### config.mk
export PLATFORM = ihp-sg13g2
export DESIGN_NAME = instr_index_sequencer
export DESIGN_NICKNAME = d
export VERILOG_FILES = /design/src/rtl/instr_index_sequencer_pkg.sv /design/src/rtl/instr_index_sequencer_map_table.sv /design/src/rtl/instr_index_sequencer.sv
export SDC_FILE = /design/constraint.sdc
export NUM_CORES = 1
export LEC_CHECK = 0
export ABC_CLOCK_PERIOD_IN_PS = 3500
export BUFFER_PORTS_ARGS = -buffer_cell sg13g2_buf_2
export CORE_MARGIN = 25
export CORE_UTILIZATION = 65
export DETAILED_ROUTE_END_ITERATION = 10
export GPL_ROUTABILITY_DRIVEN = 0
export GPL_TIMING_DRIVEN = 0
export PLACE_DENSITY = 0.9
export SKIP_LAST_GASP = 1
export SLEW_MARGIN = 20
export SYNTH_ARGS = -nofsm -noshare
export SYNTH_HDL_FRONTEND = slang
export SYNTH_SLANG_ARGS = --single-unit
### constraint.sdc
create_clock -name clk -period 3.5 [get_ports clk]
set_clock_uncertainty 0.1 [all_clocks]
set_input_delay 0.7 -clock clk [delete_from_list [all_inputs] [get_ports clk]]
set_output_delay 0.7 -clock clk [all_outputs]
set_load 0.02 [all_outputs]
### src/rtl/instr_index_sequencer_pkg.sv
// Shared types for instr_index_sequencer: sequencing states, default depth, index type.
// Optional duplicate-index checking is enabled by defining MAP_CHECK_EN.
package instr_index_sequencer_pkg;

    localparam int unsigned BS_DEFAULT = 16;
    localparam int unsigned IW_DEFAULT = $clog2(BS_DEFAULT);

    typedef logic [IW_DEFAULT-1:0] idx_t;

    typedef enum logic [1:0] {
        FILL,
        MAP,
        DRAIN,
        DONE
    } seq_state_t;

endpackage

### src/rtl/instr_index_sequencer_map_table.sv
// index_map_table: bs x iw mapping register file, identity reset, one write and one read port.
// With MAP_CHECK_EN defined, a seen-vector flags duplicate indices on o_map_err (sticky).
module index_map_table
    import instr_index_sequencer_pkg::*;
#(
    parameter int unsigned bs = BS_DEFAULT,
    localparam int unsigned iw = $clog2(bs)
) (
    input  logic          clk,
    input  logic          rst,
    input  logic          i_wr_en,
    input  logic [iw-1:0] i_wr_addr,
    input  logic [iw-1:0] i_wr_data,
    input  logic [iw-1:0] i_rd_addr,
    output logic [iw-1:0] o_rd_data
`ifdef MAP_CHECK_EN
    ,
    output logic          o_map_err
`endif
);

    logic [iw-1:0] r_mem [bs];

    always_ff @(posedge clk) begin
        if (rst) begin
            for (int unsigned i = 0; i < bs; i++) begin
                r_mem[i] <= iw'(i);
            end
        end else if (i_wr_en) begin
            r_mem[i_wr_addr] <= i_wr_data;
        end
    end

    // Write-through read so a slot-0 write on the FILL->MAP edge reaches the first mapped index.
    assign o_rd_data = (i_wr_en && (i_wr_addr == i_rd_addr)) ? i_wr_data : r_mem[i_rd_addr];

`ifdef MAP_CHECK_EN
    logic [bs-1:0] r_seen;
    logic          r_err;
    logic [iw-1:0] w_old;
    logic          w_dup;

    assign w_old = r_mem[i_wr_addr];
    assign w_dup = (i_wr_data != w_old) && r_seen[i_wr_data];

    always_ff @(posedge clk) begin
        if (rst) begin
            r_seen <= '1;
            r_err  <= 1'b0;
        end else if (i_wr_en) begin
            r_seen[w_old]     <= 1'b0;
            r_seen[i_wr_data] <= 1'b1;
            if (w_dup) begin
                r_err <= 1'b1;
            end
        end
    end

    assign o_map_err = r_err;
`endif

endmodule

### src/rtl/instr_index_sequencer.sv
// Issues buffer indices: linear fill, then mapped order after start, then a bs-entry drain.
// Define MAP_CHECK_EN to add the map_err duplicate-index output.
module instr_index_sequencer
    import instr_index_sequencer_pkg::*;
#(
    parameter int unsigned bs = BS_DEFAULT,
    localparam int unsigned iw = $clog2(bs)
) (
    input  logic          clk,
    input  logic          rst,
    input  logic          stall,
    input  logic          start,
    input  logic          stream_end,
    input  logic          map_wr_en,
    input  logic [iw-1:0] map_wr_addr,
    input  logic [iw-1:0] map_wr_data,
    output logic [iw-1:0] buffer_index,
    output logic          map_active,
    output logic          done
`ifdef MAP_CHECK_EN
    ,
    output logic          map_err
`endif
);

    seq_state_t    r_state, w_state_nxt;
    logic [iw-1:0] r_idx, w_idx_nxt;
    logic [iw-1:0] r_ptr, w_ptr_nxt;
    logic [iw-1:0] r_cnt, w_cnt_nxt;
    logic          r_map_active, r_done;
    logic [iw-1:0] w_map_data;
    logic          w_tbl_wr_en;

    assign w_tbl_wr_en = map_wr_en && (r_state == FILL);

    index_map_table #(
        .bs(bs)
    ) u_map (
        .clk       (clk),
        .rst       (rst),
        .i_wr_en   (w_tbl_wr_en),
        .i_wr_addr (map_wr_addr),
        .i_wr_data (map_wr_data),
        .i_rd_addr (r_ptr),
        .o_rd_data (w_map_data)
`ifdef MAP_CHECK_EN
        ,
        .o_map_err (map_err)
`endif
    );

    always_comb begin
        w_state_nxt = r_state;
        w_idx_nxt   = r_idx;
        w_ptr_nxt   = r_ptr;
        w_cnt_nxt   = r_cnt;
        if (!stall) begin
            case (r_state)
                FILL: begin
                    if (start) begin
                        w_state_nxt = MAP;
                        w_idx_nxt   = w_map_data;
                        w_ptr_nxt   = r_ptr + iw'(1);
                    end else begin
                        w_idx_nxt = r_idx + iw'(1);
                    end
                end
                MAP: begin
                    w_idx_nxt = w_map_data;
                    w_ptr_nxt = r_ptr + iw'(1);
                    if (stream_end) begin
                        w_state_nxt = DRAIN;
                        w_cnt_nxt   = iw'(bs - 1);
                    end
                end
                DRAIN: begin
                    w_idx_nxt = w_map_data;
                    w_ptr_nxt = r_ptr + iw'(1);
                    if (r_cnt == '0) begin
                        w_state_nxt = DONE;
                    end else begin
                        w_cnt_nxt = r_cnt - iw'(1);
                    end
                end
                DONE: begin
                    w_state_nxt = DONE;
                end
            endcase
        end
    end

    always_ff @(posedge clk) begin
        if (rst) begin
            r_state      <= FILL;
            r_idx        <= '0;
            r_ptr        <= '0;
            r_cnt        <= '0;
            r_map_active <= 1'b0;
            r_done       <= 1'b0;
        end else begin
            r_state      <= w_state_nxt;
            r_idx        <= w_idx_nxt;
            r_ptr        <= w_ptr_nxt;
            r_cnt        <= w_cnt_nxt;
            r_map_active <= (w_state_nxt == MAP) || (w_state_nxt == DRAIN);
            r_done       <= (w_state_nxt == DONE);
        end
    end

    assign buffer_index = r_idx;
    assign map_active   = r_map_active;
    assign done         = r_done;

endmodule

==> out/results.txt, run 1 <==
outcome -> finished, violations left
failing checks -> fanout limit
number of search-and-repair iterations in the first detailed-routing pass -> 4
Die Y -> 161 um
proportion of layout cells with a drive suffix above 1 -> 11.0%
total of max-cap violations -> 0
worst path required time -> 3610 ps
Crit Path Max Fanout -> 8
max-slew violation total from the final report -> 0
post-synthesis compound-gate area fraction -> 9.83%
core occupancy in the finished layout -> 79.5%
Slew headroom -> 83.6%
time the final worst path needs with I/O delays and setup -> 1750 ps
post-synthesis simple-gate area fraction -> 14.8%
instance area at placement -> 0.00884 sq mm
fill cell count -> 436
largest family of logic cells by synthesized area -> multiplexers
initial cell density of the core -> 68.4%
post-detailed-route count of antenna-violating nets -> 0
distinct cell type count of the synthesized netlist -> 36
Crit. End Element -> register
routed via count divided by cell count -> 6.47
Placed Cells -> 509
floorplan core area -> 0.0117 sq mm
synth top area cells -> sg13g2_dfrbpq_1 52%, sg13g2_mux4_1 9.1%, sg13g2_mux2_1 8.2%, sg13g2_o21ai_1 6.9%, sg13g2_nor2b_1 3.5%
synthesized-area fraction occupied by xor and xnor cells -> 1.45%
latest clock arrival within the worst-skew pair -> 330 ps
pin count of the biggest net entering global routing -> 17
Post-Layout Inst Area -> 0.00930 sq mm
deepest clock path buffer count -> 2
post-DR wirelength/cell -> 29.1 um
commonest cells after routing, fill and taps aside -> 84 x sg13g2_dfrbpq_1, 84 x sg13g2_tiehi, 61 x sg13g2_o21ai_1
post-synthesis instance area -> 0.00799 sq mm
detailed placer's ending HPWL -> 12,000 um
endpoint arrival time on the critical path -> 1860 ps
proportion of synthesized chip area in sequential cells -> 51.5%
relative area change from synthesis to final layout -> 16.4%
start-to-end type of the worst setup path -> primary input to register
synthesis-stage register bit count -> 84
transition time of the tightest slew-check pin -> 411 ps
Peak Freq -> 572 MHz
Root Buffer -> sg13g2_buf_4
prevailing post-synth register cell -> sg13g2_dfrbpq_1
share of the cycle needed by the critical path after routing -> 50.0%
number of rows in the core area -> 28
area share of the leading cell type in the synthesized netlist -> 51.5%
max-fanout violation count -> 1
Antenna Cells -> 0
global-route wire length before repair -> 24,600 um
final net count -> 542
post-CTS setup buffer count -> 0
initial antenna violation count -> 0
I/O pin cnt -> 20
RSZ-0062 raised after global routing -> false
Gate Count Post-Synth -> 395
final cell count without fillers -> 538
PwrDens -> 219 mW/mm^2
final hold vios -> 0
number of cells upsized or downsized after cts -> 0
worst hold slack -> 196 ps
total number of tap cells -> 0
Setup Slack @ Placement -> 1440 ps
Final setup violation count -> 0
cell taking the most area after synthesis -> sg13g2_dfrbpq_1
number of buffers inserted during clock tree synthesis -> 17
number of clock sinks -> 84
Yosys warning count -> 1
Setup crit start kind -> primary input
post-route setup slack -> 1750 ps
combined global-route utilization of all metal layers -> 8.52%
Iter 0 DRT Violations -> 350
sum of negative setup slack -> 0 ps
remaining routing DRC violations -> 0
leftover overflow at the end of global routing -> 0
Avg Cell Area, Syn -> 20.2 sq um
H-Tree Depth -> 4
Final Power -> 2.04 mW
worst IR drop on VDD -> 2940 uV
CTS tree -> built
Die Area -> 0.0259 sq mm
number of global-route vias before repair -> 3,493
overall via count from detail_route -> 3,483
floorplan die width -> 161 um
hold crit path type -> register to register
post-detailed-routing wire length -> 15,700 um
hold buffer count at CTS -> 0
multiplexer share of the synthesized area -> 17.2%
number of buffers added on ports -> 12
Lkg Pwr -> 214 nW
clock slew at the register clock pins of the worst setup and hold paths -> 30 ps
where the power goes:
part           internal (mW)  switching, mW
combinational         0.0594         0.0873
sequential              1.28         0.0102
clock                  0.355          0.252
total                   1.69          0.350
worst max-delay path, cell delays in order:
cell            delay [ps]
sg13g2_buf_4            60
sg13g2_buf_1           160
sg13g2_inv_1           120
sg13g2_nand3_1         180
sg13g2_nor3_2          230
sg13g2_nand3_1         150
sg13g2_buf_4           130
sg13g2_mux2_1          140
cells by family after synthesis:
logic type | count (synthesis)
compound gates | 83
xor+xnor | 8
buf+inv | 42
flops | 84
mux | 55
other cells | 1
simple gates | 122
area by class of cell:
class	instances	area, sq um	area share (%)
clock buffers	17	392	4.22
clock inverters	12	65.3	0.703
tie cells	84	610	6.56
multi-input cells	268	3460	37.2
repair buffers	31	247	2.65
plain buffers	30	343	3.69
inverters	12	65.3	0.703
flip-flops and latches	84	4120	44.3
synth_stat cells, drive strengths merged (2+ instances only):
cell,number
nor2,12
nor3,9
and2,2
dfrbpq,84
and3,4
or2,14
inv,12
nand2,19
nand3,19
a22oi,2
a221oi,4
xnor2,5
o21ai,61
mux4,19
nand3b,2
nor4,4
buf,30
a21oi,14
xor2,3
mux2,36
nor2b,31
a21o,2
nand2b,2
worst paths after layout:
path / start / depth (start not counted) / end / slack, ps
min: u_map.r_mem[4][0] / 2 / u_map.r_mem[4][0] / 200
min reg2reg: u_map.r_mem[4][0] / 2 / u_map.r_mem[4][0] / 200
max reg2reg: register / 8 / buffer_index[3] / 1780
max: rst / 8 / u_map.r_mem[11][2] / 1750
state kept, by name (all words and copies together), names as in the netlist, named ones only:
signal	count
r_state	2
map_active	1
r_ptr	4
u_map.r_mem	64
buffer_index	4
done	1
r_cnt	4
per-layer routing:
layer	GRT usage (%)	wire length, um
Metal2	22.7	8010
Metal3	12.1	6370
Metal4	0.626	1240
Metal5	0	33
Note: power is estimated with default switching activity, not from simulation.
==> run 2: changes to the inputs <==
- ABC_CLOCK_PERIOD_IN_PS: 3500 -> 1700
- CORE_UTILIZATION: 65 -> 61
- PLACE_DENSITY: 0.9 -> 0.85
- clock period: 3.5 -> 1.7 ns (I/O delays scaled with it)
==> out/results.txt, run 2 (synthesized netlist as in run 1, its figures left out) <==
part of the total power dissipated in sequential elements -> 63.0% (about the same)
hold crit path type -> primary input to register (was register to register)
RSZ-0062 raised after global routing -> false (unchanged)
endpoint arrival time on the critical path -> 1680 ps (was 1860 ps)
count of cells along the worst register-to-register path -> 8 (unchanged)
most frequent CP cell -> sg13g2_nand3_1
worst IR drop on VDD -> 7120 uV (was 2940 uV)
capture point of the worst reg-to-reg path -> u_map.r_mem[3][3] (was buffer_index[3])
failing checks -> fanout limit (unchanged)
Net Sw Frac -> 17.2% (about the same)
crit path max-delay cell type -> sg13g2_nor3_2 (unchanged)
proportion of layout cells with a drive suffix above 1 -> 11.2% (was 11.0%)
post-DR wirelength/cell -> 28.4 um (was 29.1 um)
instance area at placement -> 0.00884 sq mm (unchanged)
PwrDens -> 452 mW/mm^2 (was 219 mW/mm^2)
most flop-heavy register -> u_map.r_mem (unchanged)
max-slew violation total from the final report -> 0 (unchanged)
combined global-route utilization of all metal layers -> 8.05% (was 8.52%)
floorplan core area -> 0.0125 sq mm (was 0.0117 sq mm)
time the final worst path needs with I/O delays and setup -> 1570 ps
hold path start -> map_wr_data[0] (was u_map.r_mem[4][0])
Die Area -> 0.0270 sq mm (was 0.0259 sq mm)
final hold vios -> 0 (unchanged)
detailed placer's ending HPWL -> 11,900 um (was 12,000 um)
number of buffers inserted during clock tree synthesis -> 17 (unchanged)
Iter 0 DRT Violations -> 278 (was 350)
H-Tree Depth -> 4 (unchanged)
global-route wire length before repair -> 23,600 um (was 24,600 um)
leftover overflow at the end of global routing -> 0 (unchanged)
share of the cycle needed by the critical path after routing -> 92.1%
part of the total power dissipated in combinational logic -> 7.1% (was 7.2%)
max FFs per register -> 64 (unchanged)
worst hold slack -> 130 ps (was 196 ps)
r2r startpoint -> r_state[1]
net switching power -> 0.725 mW (was 0.350 mW)
worst path required time -> 1820 ps (was 3610 ps)
Lkg Pwr -> 256 nW (was 214 nW)
Slew headroom -> 85.8% (was 83.6%)
transition time of the tightest slew-check pin -> 356 ps (was 411 ps)
relative area change from synthesis to final layout -> 16.4% (about the same)
post-detailed-route count of antenna-violating nets -> 0 (unchanged)
core occupancy in the finished layout -> 74.6% (was 79.5%)
commonest cells after routing, fill and taps aside -> 84 x sg13g2_dfrbpq_1, 84 x sg13g2_tiehi, 61 x sg13g2_o21ai_1 (unchanged)
number of clock sinks -> 84 (unchanged)
post-CTS setup buffer count -> 0 (unchanged)
total number of tap cells -> 0 (unchanged)
final net count -> 542 (unchanged)
initial antenna violation count -> 0 (unchanged)
Peak Freq -> 639 MHz
remaining routing DRC violations -> 0 (unchanged)
delay of the slowest cell on the worst path -> 220 ps (was 230 ps)
Antenna Cells -> 0 (unchanged)
Root Buffer -> sg13g2_buf_4 (unchanged)
outcome -> finished, violations left (unchanged)
Post-Layout Inst Area -> 0.00930 sq mm (about the same)
Setup crit start kind -> register (was primary input)
Crit Path Max Fanout -> 8 (unchanged)
post-detailed-routing wire length -> 15,300 um (was 15,700 um)
flop2flop setup slack -> 130 ps (was 1780 ps)
Final setup violation count -> 0 (unchanged)
Power Internal -> 3.48 mW (was 1.69 mW)
pin count of the biggest net entering global routing -> 17 (unchanged)
WHS Endpoint -> u_map.r_mem[11][0] (was u_map.r_mem[4][0])
post-route setup slack -> 134 ps (was 1750 ps)
Crit. End Element -> register (unchanged)
floorplan die width -> 164 um (was 161 um)
latest clock arrival within the worst-skew pair -> 340 ps (was 330 ps)
total of max-cap violations -> 0 (unchanged)
Die Y -> 164 um (was 161 um)
number of buffers added on ports -> 12 (unchanged)
number of instances on the worst hold path -> 2 (unchanged)
clock slew at the register clock pins of the worst setup and hold paths -> 30 ps (about the same)
overall via count from detail_route -> 3,474 (was 3,483)
Setup Slack @ Placement -> 11.9 ps (was 1440 ps)
start-to-end type of the worst setup path -> register to register (was primary input to register)
number of search-and-repair iterations in the first detailed-routing pass -> 4 (unchanged)
CTS tree -> built (unchanged)
CP Cell Sequence -> buf_16, buf_1, nor2_2, nand3_1, nor3_2, nand3_1, buf_4, mux2_1 (was buf_4, buf_1, inv_1, nand3_1, nor3_2, nand3_1, buf_4, mux2_1)
max-fanout violation count -> 1 (unchanged)
I/O pin cnt -> 20 (unchanged)
number of rows in the core area -> 29 (was 28)
deepest clock path buffer count -> 2 (unchanged)
sum of negative setup slack -> 0 ps (unchanged)
initial cell density of the core -> 64.1% (was 68.4%)
number of global-route vias before repair -> 3,420 (was 3,493)
routed via count divided by cell count -> 6.46 (was 6.47)
relative contribution of the clock network to total power -> 29.9% (was 29.8%)
## run 2: cell count changes in the layout (fill, tap and decap cells not counted)
cell	before	now
sg13g2_buf_2	17	18
sg13g2_buf_1	36	35
## run 2: routing by layer
layer   GRT usage [%]  vias up  wire [um]
Metal1              -     1696          -
Metal2           20.9     1616       7870
Metal3           11.9      156       6450
Metal4          0.543        6        967
Metal5              0        -         10
## run 2: repair_timing
item                       in CTS  in global routing
setup endpoints to repair       0                  2
gates resized for setup         0                  1
hold buffers                    0                  0
## run 2: power by group through the flow
stage	clock, mW	sequential, mW	combinational (mW)
2_1_floorplan	0	2.67	0.207
3_3_place_gp	0	2.67	0.270
3_5_place_dp	0	2.67	0.290
4_1_cts	1.27	2.65	0.293
5_1_grt	1.35	2.65	0.327
6_report	1.26	2.65	0.300
## run 2: area by class of cell
cell class	instances	area, sq um
fillers	536	3170
tie cells	84	610
clock inverters	12	65.3
plain buffers	30	343
inverters	12	65.3
multi-input cells	268	3460
flip-flops and latches	84	4120
repair buffers	31	249
clock buffers	17	392
## run 2: worst max-delay path by stage
stage | from | endpoint | slack [ps] | cells after the start
global placement | rst | u_map.r_mem[3][2] | 230 | 7
finish | r_state[1] | u_map.r_mem[3][3] | 130 | 8
detailed placement | register | buffer_index[0] | 10 | 7
floorplan | rst | u_map.r_mem[3][2] | 380 | 7
global route | r_state[1] | u_map.r_mem[3][3] | 20 | 8
CTS | register | buffer_index[0] | 4 | 7
## run 2: worst max-delay path: cells and delay by family, from the launching register on
family | cells | cell delay [ps]
simple gates | 4 | 660
mux | 1 | 140
buf+inv | 3 | 350
flops | 1 | 210
## run 2: per-stage QoR
stage	std cells	total power [mW]
floorplan	478	2.88
global placement	490	2.94
detailed placement	509	2.96
CTS	538	4.21
global route	538	4.33
finish	538	4.20
